File: config.mk
export PLATFORM = ihp-sg13g2
export DESIGN_NAME = mem_port_arbiter
export DESIGN_NICKNAME = d
export VERILOG_FILES = /design/src/rtl/mem_port_arbiter.sv
export SDC_FILE = /design/constraint.sdc
export NUM_CORES = 1
export LEC_CHECK = 0
export BUFFER_PORTS_ARGS = -buffer_cell sg13g2_buf_2
export CORE_AREA = 18 18 462 465
export DETAILED_ROUTE_END_ITERATION = 7
export DIE_AREA = 0 0 480 483
export GPL_TIMING_DRIVEN = 0
export SLEW_MARGIN = 20
export SYNTH_ARGS = -nofsm -noshare
export SYNTH_HDL_FRONTEND = slang
export SYNTH_SLANG_ARGS = --single-unit
File: constraint.sdc
create_clock -name clk -period 1.3 [get_ports clk]
set_input_delay 0.13 -clock clk [delete_from_list [all_inputs] [get_ports clk]]
set_output_delay 0.13 -clock clk [all_outputs]
set_load 0.01 [all_outputs]
File: src/rtl/mem_port_arbiter.sv
// Round-robin arbiter sharing one physical line-wide memory port between the
// instruction cache (read-only) and the data cache (read/write), with a watchdog.
module mem_port_arbiter #(
    parameter int ADDR_W  = 32,
    parameter int LINE_W  = 256,
    parameter int TIMEOUT = 1024
) (
    input  logic              clk,
    input  logic              rst_n,
    input  logic              imem_read,
    input  logic [ADDR_W-1:0] imem_addr,
    output logic              imem_resp,
    output logic [LINE_W-1:0] imem_rdata,
    input  logic              dmem_read,
    input  logic              dmem_write,
    input  logic [ADDR_W-1:0] dmem_addr,
    input  logic [LINE_W-1:0] dmem_wdata,
    output logic              dmem_resp,
    output logic [LINE_W-1:0] dmem_rdata,
    output logic              mem_read,
    output logic              mem_write,
    output logic [ADDR_W-1:0] mem_addr,
    output logic [LINE_W-1:0] mem_wdata,
    input  logic              mem_resp,
    input  logic [LINE_W-1:0] mem_rdata,
    output logic              err_timeout
);
    localparam logic [1:0] S_IDLE    = 2'd0;
    localparam logic [1:0] S_BUSY_I  = 2'd1;
    localparam logic [1:0] S_BUSY_D  = 2'd2;
    localparam logic [1:0] S_RECOVER = 2'd3;

    localparam int CNT_W = (TIMEOUT > 2) ? $clog2(TIMEOUT) : 1;
    localparam logic [CNT_W-1:0] CNT_MAX = CNT_W'(TIMEOUT - 1);

    logic [1:0]       state;
    logic             last_d;
    logic [CNT_W-1:0] wait_cnt;
    logic             ireq, dreq, grant_d, grant_i;

    // Tie goes to whoever was not served last.
    assign ireq    = imem_read;
    assign dreq    = dmem_read | dmem_write;
    assign grant_d = dreq & (~ireq | ~last_d);
    assign grant_i = ireq & ~grant_d;

    assign imem_resp  = (state == S_BUSY_I) & mem_resp;
    assign dmem_resp  = (state == S_BUSY_D) & mem_resp;
    assign imem_rdata = mem_rdata;
    assign dmem_rdata = mem_rdata;

    always_ff @(posedge clk or negedge rst_n) begin
        if (!rst_n) begin
            state       <= S_IDLE;
            last_d      <= 1'b0;
            wait_cnt    <= '0;
            err_timeout <= 1'b0;
            mem_read    <= 1'b0;
            mem_write   <= 1'b0;
            mem_addr    <= '0;
            mem_wdata   <= '0;
        end else begin
            case (state)
                S_IDLE: begin
                    if (grant_d) begin
                        mem_addr  <= dmem_addr;
                        mem_wdata <= dmem_wdata;
                        mem_write <= dmem_write;
                        mem_read  <= ~dmem_write;
                        last_d    <= 1'b1;
                        wait_cnt  <= '0;
                        state     <= S_BUSY_D;
                    end else if (grant_i) begin
                        mem_addr  <= imem_addr;
                        mem_write <= 1'b0;
                        mem_read  <= 1'b1;
                        last_d    <= 1'b0;
                        wait_cnt  <= '0;
                        state     <= S_BUSY_I;
                    end
                end
                S_BUSY_I, S_BUSY_D: begin
                    if (mem_resp) begin
                        mem_read  <= 1'b0;
                        mem_write <= 1'b0;
                        state     <= S_RECOVER;
                    end else if (wait_cnt == CNT_MAX) begin
                        // Keep holding: a slow memory may still answer.
                        err_timeout <= 1'b1;
                    end else begin
                        wait_cnt <= wait_cnt + 1'b1;
                    end
                end
                default: state <= S_IDLE;
            endcase
        end
    end
endmodule
---- After elaboration in Yosys (flattened, before gate mapping) ----
Cells that the tools add are included.
cells by class
  reductions and logical operators ........ 10
  add/sub/neg operators ................... 1
  bitwise operators ....................... 11
  equal/unequal tests ..................... 7
  mux-type cells .......................... 19
operators with widths
  cell                     count
  $mux W32                 2
  $mux W10                 4
  $pmux W10 S2             1
  $add A10 B1 Y10 const B  1
  $eq A10 B10 Y1 const B   1
  $mux W1                  6
  $mux W2                  3
  $ne A2 B2 Y1 const B     3
  $reduce_and A2 Y1        3
  $reduce_and A3 Y1        2
  $not A1 Y1               5
  $and A1 B1 Y1            4
  $pmux W1 S2              2
  $pmux W2 S2              1
  $reduce_and A4 Y1        1
  $reduce_bool A2 Y1       2
  $ne A3 B3 Y1 const B     1
  $eq A2 B1 Y1 const B     1
  $eq A2 B2 Y1 const B     1
  $logic_not A2 Y1         1
  $or A1 B1 Y1             2
  $reduce_or A2 Y1         1
word-level totals
  register bits after elaboration ......... 304
  output and inout bits ................... 805
  word-level logic and storage cells ...... 56

---- Longest topological paths before layout ----
Gate-level depths: netlist (run 1).
  word-level depth ........................ 8
  depth in mapped cells ................... 8
  mapped depth without buffers ............ 4

---- Least setup slack after synthesis (run 1) ----
OpenSTA, ideal clock, no wires.
  path type ............................... reg2reg
  start point ............................. register wait_cnt[4]
  end point ............................... register wait_cnt[2]
  cell stages (with the launch flop) ...... 9
  arrival ................................. 938 ps
  required time ........................... 1,174 ps
  path slack .............................. 236 ps
  path through ............................ dfrbpq_1 buf_8 nand4_1 buf_2 or3_1 buf_2 a21o_1 buf_8 o21ai_1
on the way
  word-level cells in the longest chain between the ends .. 3
ends and longest elaborated chain
  what                                line  RTL
  from (decl)                         38    logic [CNT_W-1:0] wait_cnt;
  from (signal assigned)              91    wait_cnt <= wait_cnt + 1'b1;
  $eq A10 B10 Y1                      87    end else if (wait_cnt == CNT_MAX) begin
  $ne A2 B2 Y1 (no source line)       --
  $reduce_and A4 Y1 (no source line)  --
No other way between the ends.
A chain may end at the register's enable or synchronous reset.

---- Worst setup path after layout (run 1) ----
  start point ............................. register last_d
  end point ............................... register mem_wdata[210]
on the way
  word-level cells in the longest chain between the ends .. 4
ends and longest elaborated chain
  what                                line  RTL
  from (decl)                         37    logic last_d;
  from (signal assigned)              55    last_d <= 1'b0;
  from (signal assigned)              70    last_d <= 1'b1;
  from (signal assigned)              77    last_d <= 1'b0;
  $not A1 Y1                          44    assign grant_d = dreq & (~ireq | ~last_d);
  $or A1 B1 Y1                        44
  $and A1 B1 Y1                       44
  $reduce_and A2 Y1 (no source line)  --
  to (signal assigned)                67    mem_wdata <= dmem_wdata;
  to (decl)                           23    output logic [LINE_W-1:0] mem_wdata,
No other way between the ends.

==> impl_metrics.json, run 1 <==
{
  "outcome": "completed",
  "period_share": 0.984,
  "ys_warn_count": 1,
  "worst_setup_path_end_kind": "flip-flop",
  "p_comb_frac": 0.368,
  "path_cells": "a21oi_2 > buf_8 > and2_1 > buf_8 > buf_8 > buf_8 > buf_8 > buf_4 > mux2_1",
  "syn_area_per_cell_um2": 20.6,
  "clk_latency_ps": 280,
  "io_pins": 1387,
  "crit_fanout": 8,
  "p_total_uw": 46500,
  "clockBufferDepth": 3,
  "core_mm2": 0.198,
  "syn_area_mm2": 0.0261,
  "synth_ff_type": "dfrbpq_1",
  "hold_path_class": "primary input to flip-flop",
  "maxSlewViolCount": 0,
  "r2r-end": "mem_wdata[210]",
  "drt_iter0_markers": 844,
  "gp_congestion": 0.770,
  "worst_path_max_delay_cell": "dfrbpq_2",
  "overflow": 0,
  "routed_via_density": 5.36,
  "critPathTopFamily": "buffers and inverters",
  "synth-seq-area-share": 0.571,
  "tightest_slew_ps": 351,
  "wl_per_cell_um": 56.0,
  "reg2reg_from": "last_d",
  "hpwl_um": 133000,
  "critPathArrivalTime_ps": 1440,
  "clkTransAtPathRegs_ps": 30,
  "setup_viol": 0,
  "fp.dieH_um": 483,
  "swShare": 0.270,
  "netSwitchingPower_uw": 12600,
  "yosysTopAreaCellShare": 0.571,
  "rsz0062_at_grt": "yes",
  "cts_made_buffers": 47,
  "place_ws_ps": -1040,
  "mappedNetlistNets": 1846,
  "critPathBufInv": 6,
  "grt_max_degree": 9,
  "track_usage": 0.0811,
  "antenna_found_initial": 11,
  "postSynthCellCount": 1264,
  "die_area_mm2": 0.232,
  "min_to": "mem_wdata[185]",
  "nets": 3316,
  "fmaxAchievable_mhz": 781,
  "area_delta_synth_final_pct": 67.2,
  "skew_ps": 8.02,
  "drv_fanout": 0,
  "hold_violations": 0,
  "power_density_mw_per_mm2": 1070,
  "cp-start-kind": "flip-flop",
  "grt_pass1_wl_um": 190000,
  "drcViolationCount": 0,
  "ctsHtreeMaxLevel": 3,
  "vias": 14700,
  "finalCriticalPeriod_ps": 1280,
  "drt-total-wl_um": 154000,
  "io_buffers": 1129,
  "drive_gt1_frac": 0.471,
  "r2r_slack_ps": 20,
  "synth.ff_latch_count": 304,
  "p_int_uw": 34000,
  "worst_slack_ps": 20.2,
  "synth.area.top_cells": "dfrbpq_1, mux2_1, buf_1, buf_8, buf_4",
  "grt_pass1_vias": 15700,
  "path_class": "flip-flop to flip-flop",
  "slew-limit-headroom": 0.860,
  "crit_path_frequent_cell": "buf_8",
  "maxCapViolCount": 0,
  "clkPwrFrac": 0.183,
  "worstHoldPathCells": 2,
  "synth.distinct_cells": 27,
  "row_count": 118,
  "cts_tree": "done",
  "cpPeakStageDelay_ps": 190,
  "initial_core_util": 0.132,
  "final_common_cell": "buf_2",
  "vdd_drop_max_mv": 13.4,
  "final_cell_mix": "buf_2, buf_1, mux2_1",
  "firstDrtPassIters": 4,
  "nWellTaps": 0,
  "final_antenna_net_count": 0,
  "die_w_um": 480,
  "reg2reg_depth": 9,
  "yosysTopAreaCell": "dfrbpq_1",
  "clockRootBuffer": "buf_16",
  "holdWs_ps": 55.8,
  "power_leakage_uw": 10.1,
  "hp-start": "dmem_wdata[185]",
  "power_frac_seq": 0.449,
  "required_ps": 1460,
  "cts.sinks": 304
}
[cell type report]
| type | count | area [um^2] |
|---|---|---|
| inverter | 8 | 43.5 |
| timing repair buffer | 1421 | 15000 |
| multi-input combinational | 393 | 6530 |
| buffer | 559 | 4920 |
| antenna | 6 | 32.7 |
| sequential | 304 | 14900 |
| clock buffer | 49 | 2220 |
| fill | 13500 | 154000 |
[kinds of logic after synthesis]
kind of cell | synth area share
AO/OA/AOI/OAI | 0.00953
XOR/XNOR | 0.00111
buffers and inverters | 0.179
flip-flops | 0.571
multiplexers | 0.224
AND/OR/NAND/NOR | 0.0151
[cell usage after synthesis, types with 5 or more instances]
cell and number:
dfrbpq_1 304, nor2_1 9, buf_4 6, a21oi_1 7, mux2_1 321, a22oi_1 6
inv_1 8, and2_1 7, o21ai_1 9, buf_8 31, nand3_1 5, nand2_1 7
buf_1 515, buf_2 7
[metrics by stage]
stage | instances | area, um^2 | utilization | TNS [ps]
2_1_floorplan | 1264 | 26100 | - | 0
3_3_place_gp | 2393 | 36300 | 0.184 | -904460
3_5_place_dp | 2483 | 37000 | 0.187 | -279270
4_1_cts | 2715 | 42800 | 0.216 | -41.3
5_1_grt | 2738 | 43600 | 0.220 | -4350
6_report | 2740 | 43600 | 0.220 | 0
[per-layer routing]
layer / wire (um) / GRT usage / part of all wire
Metal3: 68100 / 0.131 / 0.44
Metal4: 9530 / 0.0173 / 0.062
Metal5: 416 / 0.000803 / 0.0027
Metal2: 75500 / 0.181 / 0.49
[flip-flops by register name, summed over array words and instances (netlist names)]
register     flops
err_timeout      1
last_d           1
mem_addr        32
mem_read         1
mem_wdata      256
mem_write        1
state            2
wait_cnt        10
[worst max path at each step]
stage / start / to / slack (ps) / depth (start not counted)
6_report: last_d / mem_wdata[210] / 20 / 9
5_1_grt: last_d / mem_wdata[211] / -80 / 9
4_1_cts: last_d / mem_wdata[211] / -10 / 9
3_5_place_dp: rst_n / mem_wdata[3] / -1040 / 8
3_3_place_gp: rst_n / mem_wdata[89] / -3450 / 1
2_1_floorplan: wait_cnt[4] / wait_cnt[2] / 240 / 8
[repair_timing]
action,CTS,global route
hold buffers,182,6
pin swaps,2,1
endpoints found under the hold margin,183,6
setup buffers,2,13
setup endpoints to repair,441,220
resized for setup,107,41
[power groups by stage]
| stage | combinational (uW) | clock [uW] | sequential (uW) |
|---|---|---|---|
| 2_1_floorplan | 6410 | 0 | 21400 |
| 3_3_place_gp | 15100 | 0 | 20900 |
| 3_5_place_dp | 15400 | 0 | 20800 |
| 4_1_cts | 16700 | 8570 | 20800 |
| 5_1_grt | 18300 | 8960 | 21300 |
| 6_report | 17100 | 8540 | 20900 |
(Power assumes the default switching activity.)
==> run 2: changes to the inputs <==
CELL_PAD_IN_SITES_DETAIL_PLACEMENT = 0   (was default)
CELL_PAD_IN_SITES_GLOBAL_PLACEMENT = 1   (was default)
CORE_AREA = 18 18 452 455   (was 18 18 462 465)
DIE_AREA = 0 0 470 473   (was 0 0 480 483)
PLACE_DENSITY_LB_ADDON = 0.1   (was default)
==> run 2 against run 1 <==
Effect of this change:
- design area increased by 1.2%
- hold slack got worse by 15 ps
- cell count increased by 1.8%
- flip-flop and latch count unchanged
- sequential share of layout area decreased by 0.40 points
- sequential power about the same
- via count decreased by 6.3%
- highest routed layer unchanged
==> impl_metrics.json, run 2 (synthesized netlist as in run 1, its figures left out) <==
{
  "outcome": "completed",
  "die_w_um": 470,
  "clk_latency_ps": 280,
  "track_usage": 0.0732,
  "power_density_mw_per_mm2": 1030,
  "nWellTaps": 0,
  "ctsHtreeMaxLevel": 3,
  "worst_setup_path_end_kind": "flip-flop",
  "io_buffers": 1129,
  "final_common_cell": "buf_2",
  "worst_slack_ps": 125,
  "row_count": 115,
  "hp-start": "dmem_wdata[254]",
  "multi_input_area_mm2": 0.00652,
  "cp-start-kind": "flip-flop",
  "path_class": "flip-flop to flip-flop",
  "overflow": 0,
  "finalCriticalPeriod_ps": 1180,
  "timing.setup.tns_ps": 0,
  "period_share": 0.904,
  "worstHoldPathCells": 2,
  "maxSlewViolCount": 0,
  "skew_ps": 7.85,
  "wl_per_cell_um": 47.4,
  "vias": 13800,
  "min_to": "mem_wdata[254]",
  "power_leakage_uw": 9.38,
  "dr_wl_metal3_um": 64300,
  "cts.sinks": 304,
  "crit_fanout": 7,
  "reg2reg_depth": 7,
  "antenna_found_initial": 11,
  "path_cells": "buf_8 > nand4_1 > or3_1 > buf_2 > a21o_1 > buf_8 > a22oi_1",
  "maxCapViolCount": 0,
  "initial_core_util": 0.138,
  "grt_pass1_wl_um": 169000,
  "register_area_mm2": 0.0149,
  "largest_reg_flops": 256,
  "clockBufferDepth": 3,
  "hold_violations": 0,
  "die_area_mm2": 0.222,
  "wl_metal2_um": 65000,
  "final_cell_mix": "buf_2, buf_1, mux2_1",
  "core_mm2": 0.188,
  "required_ps": 1450,
  "regMostFlops": "mem_wdata",
  "drt-total-wl_um": 132000,
  "r2r-end": "wait_cnt[3]",
  "num-fill-cells": 13100,
  "fp.dieH_um": 473,
  "crit_path_frequent_cell": "buf_8",
  "r2r_slack_ps": 120,
  "place_ws_ps": -923,
  "rsz0062_at_grt": "no",
  "drt_iter0_markers": 500,
  "routed_via_density": 4.94,
  "grt_pass1_vias": 15400,
  "clkTransAtPathRegs_ps": 30,
  "final_antenna_net_count": 0,
  "reg2reg_from": "wait_cnt[2]",
  "cts_made_buffers": 47,
  "holdWs_ps": 40.7,
  "dr_wl_metal4_um": 2630,
  "cpPeakStageDelay_ps": 190,
  "io_pins": 1387,
  "area_delta_synth_final_pct": 69.2,
  "hpwl_um": 116000,
  "hold_path_class": "primary input to flip-flop",
  "drv_fanout": 0,
  "clockRootBuffer": "buf_16",
  "slew-limit-headroom": 0.868,
  "nets": 3368,
  "cts_tree": "done",
  "worst_path_max_delay_cell": "dfrbpq_1",
  "critPathArrivalTime_ps": 1320,
  "reg_top3": "mem_wdata: 256 flops, mem_addr: 32 flops, wait_cnt: 10 flops",
  "grt_max_degree": 9,
  "drive_gt1_frac": 0.457,
  "finish.utilization": 0.234,
  "drcViolationCount": 0,
  "tightest_slew_ps": 331,
  "firstDrtPassIters": 5,
  "gp_congestion": 0.760,
  "fmaxAchievable_mhz": 851,
  "vdd_drop_max_mv": 10.0,
  "setup_viol": 0
}
run 2: worst max-delay path by stage:
stage / from / end
after floorplan: wait_cnt[4] / wait_cnt[2]
after global placement: rst_n / mem_wdata[212]
after detailed placement: dmem_write / mem_wdata[173]
after CTS: state[1] / mem_wdata[82]
after global routing: state[0] / mem_wdata[176]
final: wait_cnt[2] / wait_cnt[3]
run 2: area by class of cell:
class,instances,area share
Buffer,557,0.107
Inverter,8,0.000987
Sequential cell,304,0.338
Timing Repair Buffer,1475,0.356
Antenna cell,2,0.000247
Clock buffer,49,0.0504
Multi-Input combinational cell,393,0.148
run 2: timing repair:
| item | CTS | global route |
|---|---|---|
| endpoints found under the setup margin | 314 | 224 |
| resized for setup | 93 | 27 |
| pin swaps | 2 | 3 |
| setup buffers | 3 | 6 |
| endpoints found under the hold margin | 232 | 18 |
| hold buffers | 232 | 18 |
run 2: layer usage:
layer | GRT usage | vias up | part of all wire
Metal2 | 0.160 | 6569 | 0.49
Metal3 | 0.131 | 166 | 0.49
Metal4 | 0.00435 | 24 | 0.020
Metal1 | - | 7005 | -
Metal5 | 0.000136 | - | 0.0017
run 2: per-stage QoR:
| stage | std cells | area (um^2) | power [uW] |
|---|---|---|---|
| after floorplan | 1264 | 26100 | 27800 |
| after global placement | 2393 | 36300 | 35600 |
| after detailed placement | 2480 | 36900 | 35600 |
| after CTS | 2764 | 43500 | 45500 |
| after global routing | 2786 | 44100 | 47500 |
| final | 2788 | 44100 | 45200 |
run 2: worst max-delay path: cells and delay by family (launching register included):
| kind | cells | cell delay, ps |
|---|---|---|
| compound gates | 2 | 210 |
| simple gates | 2 | 370 |
| flops | 1 | 190 |
| buf+inv | 3 | 270 |
run 2: report_power, final:
part	internal [uW]	switching (uW)
Sequential	19200	1520
Clock	5490	3140
Combinational	9030	6900
Total	33700	11600
==> run 3: changes to the inputs <==
--- a/config.mk
+++ b/config.mk
@@ -15,2 +15,3 @@
 export PLACE_DENSITY_LB_ADDON = 0.1
+export SETUP_SLACK_MARGIN = 0.15
 export SLEW_MARGIN = 20
==> constraint.sdc (replaced) <==
create_clock -name clk -period 1.3 [get_ports clk]
set_input_delay 0.195 -clock clk [delete_from_list [all_inputs] [get_ports clk]]
set_output_delay 0.195 -clock clk [all_outputs]
set_load 0.01 [all_outputs]
==> run 3 against run 2 <==
Effect of this change:
- critical path depth rose by 3
- routed wire length fell by 0.47%
- highest routed layer unchanged
- critical path type unchanged
- clock power barely moved
==> impl_metrics.json, run 3 (synthesized netlist as in run 1, its figures left out) <==
{
  "fp.dieH_um": 473,
  "required_ps": 1460,
  "nets": 3182,
  "hold_buffers": 0,
  "rsz0062_at_grt": "yes",
  "period_share": 0.912,
  "gp_congestion": 0.760,
  "io_buffers": 1129,
  "cts_made_buffers": 47,
  "fmaxAchievable_mhz": 844,
  "swShare": 0.250,
  "path_class": "flip-flop to flip-flop",
  "vdd_drop_max_mv": 10.0,
  "largest_reg_flops": 256,
  "drive_gt1_frac": 0.515,
  "clockRootBuffer": "buf_16",
  "crit_start": "last_d",
  "clk_latency_ps": 280,
  "register_area_mm2": 0.0149,
  "io_pins": 1387,
  "crit_fanout": 8,
  "reg2reg_from": "last_d",
  "cp-start-kind": "flip-flop",
  "track_usage": 0.0728,
  "final_common_cell": "buf_2",
  "cts_tree": "done",
  "wl_per_cell_um": 50.6,
  "hold_path_class": "primary input to flip-flop",
  "vias": 13000,
  "nWellTaps": 0,
  "die_w_um": 470,
  "clkTransAtPathRegs_ps": 30,
  "p_int_uw": 35900,
  "outcome": "completed",
  "p_comb_frac": 0.388,
  "setup_viol": 0,
  "grt_max_degree": 9,
  "skew_ps": 9.41,
  "netSwitchingPower_uw": 12000,
  "regMostFlops": "mem_wdata",
  "ctsHtreeMaxLevel": 3,
  "drt_iter0_markers": 501,
  "drcViolationCount": 0,
  "overflow": 0,
  "initial_core_util": 0.138,
  "grt_pass1_wl_um": 166000,
  "row_count": 115,
  "worst_slack_ps": 115,
  "place_ws_ps": -988,
  "maxSlewViolCount": 0,
  "hpwl_um": 116000,
  "placedCellCount": 2480,
  "tightest_slew_ps": 268,
  "slew-limit-headroom": 0.893,
  "multi_input_area_mm2": 0.00657,
  "area_delta_synth_final_pct": 64.3,
  "power_frac_seq": 0.431,
  "clkPwrFrac": 0.180,
  "clockBufferDepth": 3,
  "cts.sinks": 304,
  "worst_setup_path_end_kind": "flip-flop",
  "firstDrtPassIters": 4,
  "routed_via_density": 5.00,
  "p_total_uw": 47900,
  "antenna_found_initial": 10,
  "final_cell_mix": "buf_2, buf_1, mux2_1",
  "maxCapViolCount": 0,
  "power_leakage_uw": 9.47,
  "die_area_mm2": 0.222,
  "grt_pass1_vias": 14400,
  "diodes": 0,
  "hp-start": "dmem_write",
  "final_antenna_net_count": 0,
  "critPathArrivalTime_ps": 1350,
  "finalCriticalPeriod_ps": 1190,
  "power_density_mw_per_mm2": 1120,
  "fin_cells": 2600,
  "drv_fanout": 0,
  "num-fill-cells": 13100,
  "drt-total-wl_um": 132000,
  "reg_top3": "mem_wdata: 256 flops, mem_addr: 32 flops, wait_cnt: 10 flops",
  "hold_violations": 0,
  "core_mm2": 0.188
}
==> run 3: cell count changes in the layout (fill, tap and decap cells not counted), sizes merged <==
cell / previous run / this run
antennanp: 2 / 0
buf: 1831 / 1895
dlygate4sd3: 250 / 0
==> run 3: critical path: stages, from the launching register on <==
cell and delay (ps):
dfrbpq_2 180, a21oi_2 70, buf_8 80, and2_1 100, buf_8 110, buf_16 90
buf_16 60, buf_16 60, buf_16 70, buf_16 70, mux2_1 160
==> run 3: final cells by class <==
class / count / share of cell area
buffer: 559 / 0.123
clock buffer: 49 / 0.0519
inverter: 8 / 0.00102
multi-input combinational: 393 / 0.153
sequential: 304 / 0.348
timing repair buffer: 1287 / 0.323
==> run 3: worst paths after layout <==
path / end / slack [ps] / depth (start not counted)
max: mem_wdata[16] / 110 / 10
min: mem_read / 100 / 2
max reg2reg: mem_wdata[16] / 110 / 10
min reg2reg: err_timeout / 280 / 1
max in group asynchronous: mem_wdata[97] / 230 / 6
min in group asynchronous: wait_cnt[2] / 270 / 2
==> run 3: what timing repair did <==
action | in CTS | in global routing
setup buffers | 43 | 28
pin swaps | 6 | 13
endpoints found under the setup margin | 422 | 335
resized for setup | 212 | 71
==> run 3: layer usage <==
| layer | GRT usage | wire length [um] | up-vias |
|---|---|---|---|
| Metal5 | 0.000136 | 223 | - |
| Metal3 | 0.130 | 64100 | 173 |
| Metal1 | - | - | 6631 |
| Metal2 | 0.159 | 64600 | 6173 |
| Metal4 | 0.00411 | 2630 | 24 |
==> run 3: power by group through the flow <==
stage	Combinational (uW)	Sequential, uW	Clock [uW]
6_report	18600	20700	8640
5_1_grt	19800	21100	9240
4_1_cts	17900	20700	8860
3_5_place_dp	14900	20800	0
3_3_place_gp	14700	20900	0
2_1_floorplan	6410	21400	0
==> run 3: through the flow <==
step	setup TNS, ps	instance area, um^2	hold WS, ps	util
floorplan	0	26100	271	-
global placement	-1031750	36300	275	0.193
detailed placement	-231540	36900	273	0.196
CTS	0	41900	24.1	0.222
global route	-86.9	42800	10.4	0.227
finish	0	42800	95.1	0.227
